===== config.mk =====
export PLATFORM = ihp-sg13g2
export DESIGN_NAME = cpp_internal_double_to_bool_sched
export DESIGN_NICKNAME = d
export VERILOG_FILES = /design/src/rtl/cpp_internal_double_to_bool_sched.sv
export SDC_FILE = /design/constraint.sdc
export NUM_CORES = 1
export LEC_CHECK = 0
export BUFFER_PORTS_ARGS = -buffer_cell sg13g2_buf_2
export CORE_MARGIN = 20
export CORE_UTILIZATION = 45
export CTS_BUF_LIST = sg13g2_buf_16
export DETAILED_ROUTE_END_ITERATION = 8
export PLACE_DENSITY = 0.86
export SLEW_MARGIN = 20
export SYNTH_ARGS = -nofsm -noshare
export SYNTH_HDL_FRONTEND = slang
export SYNTH_SLANG_ARGS = --single-unit

===== constraint.sdc =====
create_clock -name clk -period 1.6 [get_ports clk]
set_input_delay 0.08 -clock clk [delete_from_list [all_inputs] [get_ports clk]]
set_output_delay 0.08 -clock clk [all_outputs]
set_load 0.1 [all_outputs]

===== src/rtl/cpp_internal_double_to_bool_sched.sv =====
// cpp_internal_double_to_bool_sched: round-robin shared double-to-bool hysteresis comparator
module cpp_internal_double_to_bool_sched #(
  parameter int          N_CH      = 4,
  parameter logic [63:0] THRESH_HI = 64'h3F847AE147AE147B,
  parameter logic [63:0] THRESH_LO = 64'h3F847AE147AE147B
) (
  input  logic              clk,
  input  logic              rst_n,
  input  logic [N_CH-1:0]   req_i,
  input  logic [64*N_CH-1:0] data_i,
  output logic [N_CH-1:0]   ack_o,
  output logic [N_CH-1:0]   out_o,
  output logic [N_CH-1:0]   update_out_o,
  output logic              busy_o
);
  localparam int GW = N_CH > 1 ? $clog2(N_CH) : 1;
  typedef enum logic [1:0] {IDLE, CMP, DONE} state_t;
  state_t            state_q, state_d;
  logic [GW-1:0]     rr_q, rr_d, g_q, g_d, grant;
  logic              found, gt_hi, le_lo;
  logic [63:0]       x_q, x_d;
  logic [N_CH-1:0]   ack_q, ack_d, out_q, out_d, upd_q, upd_d;
  // thresholds are positive, so magnitude bits compare as unsigned integers
  function automatic logic gt(input logic [63:0] x, input logic [62:0] t);
    return !x[63] && !(x[62:52] == 11'h7FF && x[51:0] != '0) && (x[62:0] > t);
  endfunction
  always_ff @(posedge clk or negedge rst_n)
    if (!rst_n) begin
      state_q <= IDLE;
      rr_q    <= '0;
      g_q     <= '0;
      x_q     <= '0;
      ack_q   <= '0;
      out_q   <= '0;
      upd_q   <= '0;
    end else begin
      state_q <= state_d;
      rr_q    <= rr_d;
      g_q     <= g_d;
      x_q     <= x_d;
      ack_q   <= ack_d;
      out_q   <= out_d;
      upd_q   <= upd_d;
    end
  // lowest offset from rr_q wins: the descending loop lets it overwrite later
  always_comb begin
    found = 1'b0;
    grant = rr_q;
    for (int i = N_CH - 1; i >= 0; i--)
      if (req_i[(int'(rr_q) + i) % N_CH]) begin
        found = 1'b1;
        grant = GW'((int'(rr_q) + i) % N_CH);
      end
  end
  always_comb
    state_d = state_q == IDLE ? (found ? CMP : IDLE) : state_q == CMP ? DONE : IDLE;
  always_comb begin
    gt_hi = gt(x_q, THRESH_HI[62:0]);
    le_lo = !gt(x_q, THRESH_LO[62:0]);
    g_d   = (state_q == IDLE && found) ? grant : g_q;
    x_d   = (state_q == IDLE && found) ? data_i[64*grant +: 64] : x_q;
    rr_d  = state_q == DONE ? (g_q == GW'(N_CH - 1) ? '0 : GW'(int'(g_q) + 1)) : rr_q;
    ack_d = '0;
    out_d = out_q;
    upd_d = upd_q;
    // results land on the CMP->DONE edge so ack/out/update_out are visible throughout DONE
    if (state_q == CMP) begin
      out_d[g_q] = out_q[g_q] ? !le_lo : gt_hi;
      upd_d[g_q] = !upd_q[g_q];
      ack_d[g_q] = 1'b1;
    end
  end
  always_comb begin
    busy_o       = state_q != IDLE;
    ack_o        = ack_q;
    out_o        = out_q;
    update_out_o = upd_q;
  end
endmodule


# [Yosys cells after proc, flatten, opt, wreduce, memory -nomap -nowiden]
# Index checks and enable logic that the tools add are counted.
[word_totals] register_bits=82 word_cells=70
[op_classes] n_addsub=4 n_lt_le_gt_ge=7 eq_ne=4 n_shift=1 n_mux=30 n_bitwise=3 reduce_logical=14
[op_table] op="indexed part select 256 x 9 -> 64 bit" n=1
[op_table] op="> comparator 63 x 62 -> 1 bit (second input constant)" n=1
[op_table] op="nonzero test 52 bit" n=1
[op_table] op="two-way mux 1 bit" n=14
[op_table] op="two-way mux 2 bit" n=7
[op_table] op="less-than comparator 3 x 4 -> 1 bit (second input constant)" n=3
[op_table] op="equality test 11 bit (second input constant)" n=1
[op_table] op="binary-select mux 1 bit (select 2 bit)" n=5
[op_table] op="bitwise mux 4 bit" n=2
[op_table] op="less-than comparator 2 x 3 -> 1 bit (second input constant)" n=2
[op_table] op="OR reduction 2 bit" n=3
[op_table] op="logical AND 1 bit" n=5
[op_table] op="adder 2 x 1 -> 2 bit (second input constant)" n=2
[op_table] op="adder 2 bit (second input constant)" n=2
[op_table] op="equality test 2 bit (second input constant)" n=2
[op_table] op="two-way mux 4 bit" n=1
[op_table] op="bitwise AND 1 bit (first input constant)" n=3
[op_table] op="zero test 1 bit" n=3
[op_table] op="demux 1 bit (select 2 bit)" n=1
[op_table] op="equality test 2 x 1 -> 1 bit (second input constant)" n=1
[op_table] op="greater-or-equal comparator 2 x 1 -> 1 bit (second input constant)" n=1
[op_table] op="zero test 2 bit" n=1
[op_table] op="nonzero test 2 bit" n=1

# [Depth between registers and ports, before layout]
[depth] ltp_word=12 depth_mapped=9 ltp_nobuf=6

# [Least setup slack after synthesis]
# No wires, ideal clock.
[synth_path] path_kind="reg-to-reg" start="reg state_q[1]" end="reg x_q[12]" t_arrival_ns=1.244 slack_ns=0.234 path_stages_with_launch=6 n_path_buf=2 cell_sequence="dfrbpq_1 -> or2_1 -> a21oi_2 -> buf_2 -> buf_1 -> mux2_1"
[synth_between] elab_chain_len=2
[synth_rtl] element="start, declared" line="18" text="state_t state_q, state_d;"
[synth_rtl] element="start signal, assigned" line="37" text="state_q <= state_d;"
[synth_rtl] element="zero test 2 bit" line="61" text="x_d = (state_q == IDLE && found) ? data_i[64*grant +: 64] : x_q;"
[synth_rtl] element="logical AND 1 bit" line="61"
[synth_rtl] element="end signal, assigned" line="32" text="x_q <= '0;"
[synth_rtl] element="end signal, assigned" line="40" text="x_q <= x_d;"
[synth_rtl] element="end, declared" line="21" text="logic [63:0] x_q, x_d;"
# Every way passes these cells.
# A chain may end at the register's enable or synchronous reset.

# [Worst setup path after layout]
[layout_path] start="reg rr_q[0]" end="reg x_q[30]"
[layout_between] elab_chain_len=9 word_cells_on_any_way=24 cone_classes="add/sub (3); shift (1); mux (19); reduce/logical (1)"
[layout_rtl] element="start, declared" line="19" text="logic [GW-1:0] rr_q, rr_d, g_q, g_d, grant;"
[layout_rtl] element="start signal, assigned" line="38" text="rr_q <= rr_d;"
[layout_rtl] element="adder 2 bit" line="50, 52"
[layout_rtl] element="binary-select mux 1 bit (select 2 bit)" line="50" text="if (req_i[(int'(rr_q) + i) % N_CH]) begin"
[layout_rtl] element="two-way mux 1 bit (implied by the code) (2 in series)" line="50"
[layout_rtl] element="two-way mux 2 bit or two-way mux 1 bit (tied branches) (4 in series)" line="50"
[layout_rtl] element="indexed part select 256 x 9 -> 64 bit or logical AND 1 bit (tied branches)" line="61"
# Several ways; a longest one is shown, not always the timed one. The select of a mux whose other input is x is not followed.

==> results.md <==
- Outcome: finished with violations
- Violated checks: max-fanout violations
- DPL Wire Length: between 20 and 25 mm
- Net count after synthesis: between 600 and 700
- Mapped Area: about 0.0094 mm2
- H-tree depth: 4
- Comb pwr share: 0.406
- Via count: 4354
- Yosys cell types: 37
- Well-Tap Cells: 0
- Most frequent CP cell: buf_2
- Nets: around 930
- Flop pwr share: 0.403
- Vias in the first global route: around 4.7k
- RR Endpoint: x_q[30]$_DFFE_PN0P_
- Worst Hold Class: in2async
- Slowest stage delay, CP: roughly 0.28 ns
- Placed cell areas: around 0.012 mm2
- Worst Path Max Fanout: 8
- Pin count of the biggest net entering global routing: 17
- Setup slack, reg-to-reg: 0.09 ns
- RSZ-0062 raised after global routing: false
- Post-synth top cells: dfrbpq_1, mux2_1, mux4_1, o21ai_1, nand2_1
- Area Overhead vs Synth: 35.00%
- Max Freq: approximately 0.66 GHz
- Top cells by area, synth: dfrbpq_1, mux4_1, mux2_1
- NetSw: around 3.2 mW
- Final hold slack: around 0.11 ns
- Fin worst setup slack: between 0.09 and 0.1 ns
- Fin. Hold Viols: 0
- Post-CTS sizing: 0
- Worst path bufs/invs: 2
- Starting Density: 0.4644
- Max Root-Sink Buffers: 2
- Post-route cell area: 0.01263 mm2
- Setup crit end kind: register
- R2R depth: 7
- RD Place Congestion: 0.6744
- Synth Instances: between 300 and 400
- Max-fanout violation count: 1
- Rows: 37
- N_diodes: 0
- Remaining Overflow, GRT: 0
- Largest area contributor in the netlist: dfrbpq_1
- Layout cell share with drive strength beyond 1: 0.4772
- Least-Margin Pin Slew: approximately 0.27 ns
- DR WL/cell: 37.86 um
- Max Slew Vio Count: 0
- Yosys warning total: 1
- Die W: around 180 um
- Overall power: 11.78 mW
- Clock Tree Root: buf_16
- Worst-Skew Late Latency: about 0.22 ns
- Final period utilization: 0.9436
- Sw frac: 0.2674
- Die Height: 184.2 um
- Clock power frac: 0.191
- Leak: 590.0 nW
- Max cap viols: 0
- Core area: around 0.020 mm2
- Routed Antenna Nets: 0
- Final min period: ~1.5 ns
- Postcts setup bufs: 0
- Clk pin slew, worst setup/hold paths: roughly 0.020 ns
- TritonRoute pass-1 iters: 4
- Number of remaining DRC errors: 0
- Ys flop type: dfrbpq_1
- Initial drt markers: between 200 and 250
- GRT Util Overall: 0.1005
- Most common cell in the netlist: dfrbpq_1
- Clk_skew: 0.01485 ns
- Detailed Route WL: 25.78 mm
- Crit path required time: roughly 1.7 ns
- R2r startpoint: rr_q[0]$_DFFE_PN0P_
- I/O pins: approximately 280
- Final setup viols: 0
- CTS Hold Bufs: 0
- Die Area: ~0.034 mm2
- Sequential share of the synthesized area: 0.4295
- Proportion of netlist area held by the largest area contributor: 0.4295
- Vias per cell: approximately 6.4
- TritonCTS clock tree: built
- First-pass GRT wire length: around 37 mm
- TNS Setup: 0 ns
- Max-slew headroom: 0.8925
- CP delay by family, top: buffers and inverters
- Setup CP Type: reg2reg
- CTS Sinks: between 80 and 90
- Crit-path slowest cell: mux4_1
- Num CTS Buffers: 17
- # port buffers: 274
- Register bit total from synthesis: 82
- Average cell area after synthesis: between 20 and 30 um2
- CP arrival: roughly 1.6 ns
- Antenna violations before repair: 0
- Critical Path, Cell by Cell: nand2b_1 -> o21ai_1 -> a221oi_1 -> buf_2 -> buf_2 -> mux4_1 -> mux2_1
- Pwr per Cell Area: 933.2 mW/mm2
- VDD IR-drop max: 19660 uV
- Worst setup SP type: register
- Worst slack, placed: 0.08422 ns
- Internal power: between 8 and 9 mW
==> power by group through the flow <==
stage	clock network, mW	logic [mW]	registers (mW)
after floorplan	0	3.74	4.94
after global placement	0	4.62	4.71
after detailed placement	0	4.79	4.75
after CTS	2.28	4.81	4.74
after global routing	2.36	5.04	4.83
final	2.25	4.79	4.74
==> placed cells by master (no fill, tap or decap), types with 3 or more instances in the layout <==
master / Yosys / routed
nand2b_1: 3 / 3
and4_1: 6 / 6
and2_1: 5 / 5
dfrbpq_1: 82 / 82
nor2_1: 8 / 8
nor4_2: 4 / 4
buf_2: 4 / 290
buf_8: 2 / 3
nand3_1: 8 / 8
nand4_1: 7 / 7
buf_1: 7 / 24
inv_1: 8 / 22
nor4_1: 8 / 8
buf_16: 6 / 17
xor2_1: 3 / 3
mux4_1: 64 / 64
a21oi_1: 6 / 6
mux2_1: 65 / 65
or4_1: 3 / 3
o21ai_1: 15 / 15
nand2_1: 14 / 14
nor3_1: 3 / 3
buf_4: 7 / 4
==> per-layer routing <==
metal | wire length [um] | vias up | global-route usage
Metal1 | - | 2187 | -
Metal2 | 13340 | 2048 | 0.2481
Metal3 | 11690 | 119 | 0.1618
Metal4 | 743 | 0 | 0.002138
Metal5 | 0 | - | 0
==> how the worst max path moves through the flow <==
stage,start,endpoint,depth (start not counted)
2_1_floorplan,state_q[1]$_DFF_PN0_,x_q[12]$_DFFE_PN0P_,5
3_3_place_gp,rr_q[0]$_DFFE_PN0P_,x_q[34]$_DFFE_PN0P_,7
3_5_place_dp,rr_q[0]$_DFFE_PN0P_,x_q[30]$_DFFE_PN0P_,7
5_1_grt,rr_q[0]$_DFFE_PN0P_,x_q[30]$_DFFE_PN0P_,7
4_1_cts,rr_q[0]$_DFFE_PN0P_,x_q[2]$_DFFE_PN0P_,7
6_report,rr_q[0]$_DFFE_PN0P_,x_q[30]$_DFFE_PN0P_,7
==> through the flow <==
stage          std cells  utilization
3_3_place_gp         650       0.5849
6_report             681       0.6269
2_1_floorplan        355            -
4_1_cts              681       0.6269
3_5_place_dp         650       0.5849
5_1_grt              681       0.6269
==> registers in the layout, summed over array words and instances (netlist names) <==
name,count
ack_o,4
g_q,2
x_q,64
state_q,2
rr_q,2
update_out_o,4
out_o,4
==> cells by family (layout without fill, tap and decap cells) <==
family | Yosys count | in the layout | share of synthesized area
AOI/OAI and AO/OA | 25 | 25 | 0.02658
DFF | 82 | 82 | 0.4295
and+or+nand+nor | 78 | 78 | 0.08749
buffers and inverters | 35 | 361 | 0.05975
muxes | 130 | 130 | 0.3889
xor gates and xnor gates | 5 | 5 | 0.007759
==> cell type report <==
cell class,count,area (um2)
Clock buffer,17,771.1
Clock inverter,14,76.20
Fill cell,919,7513
Inverter,9,50.80
Multi-Input combinational cell,238,4777
Sequential cell,82,4017
Timing Repair Buffer,321,2934
Power figures use the tool's default switching activity.
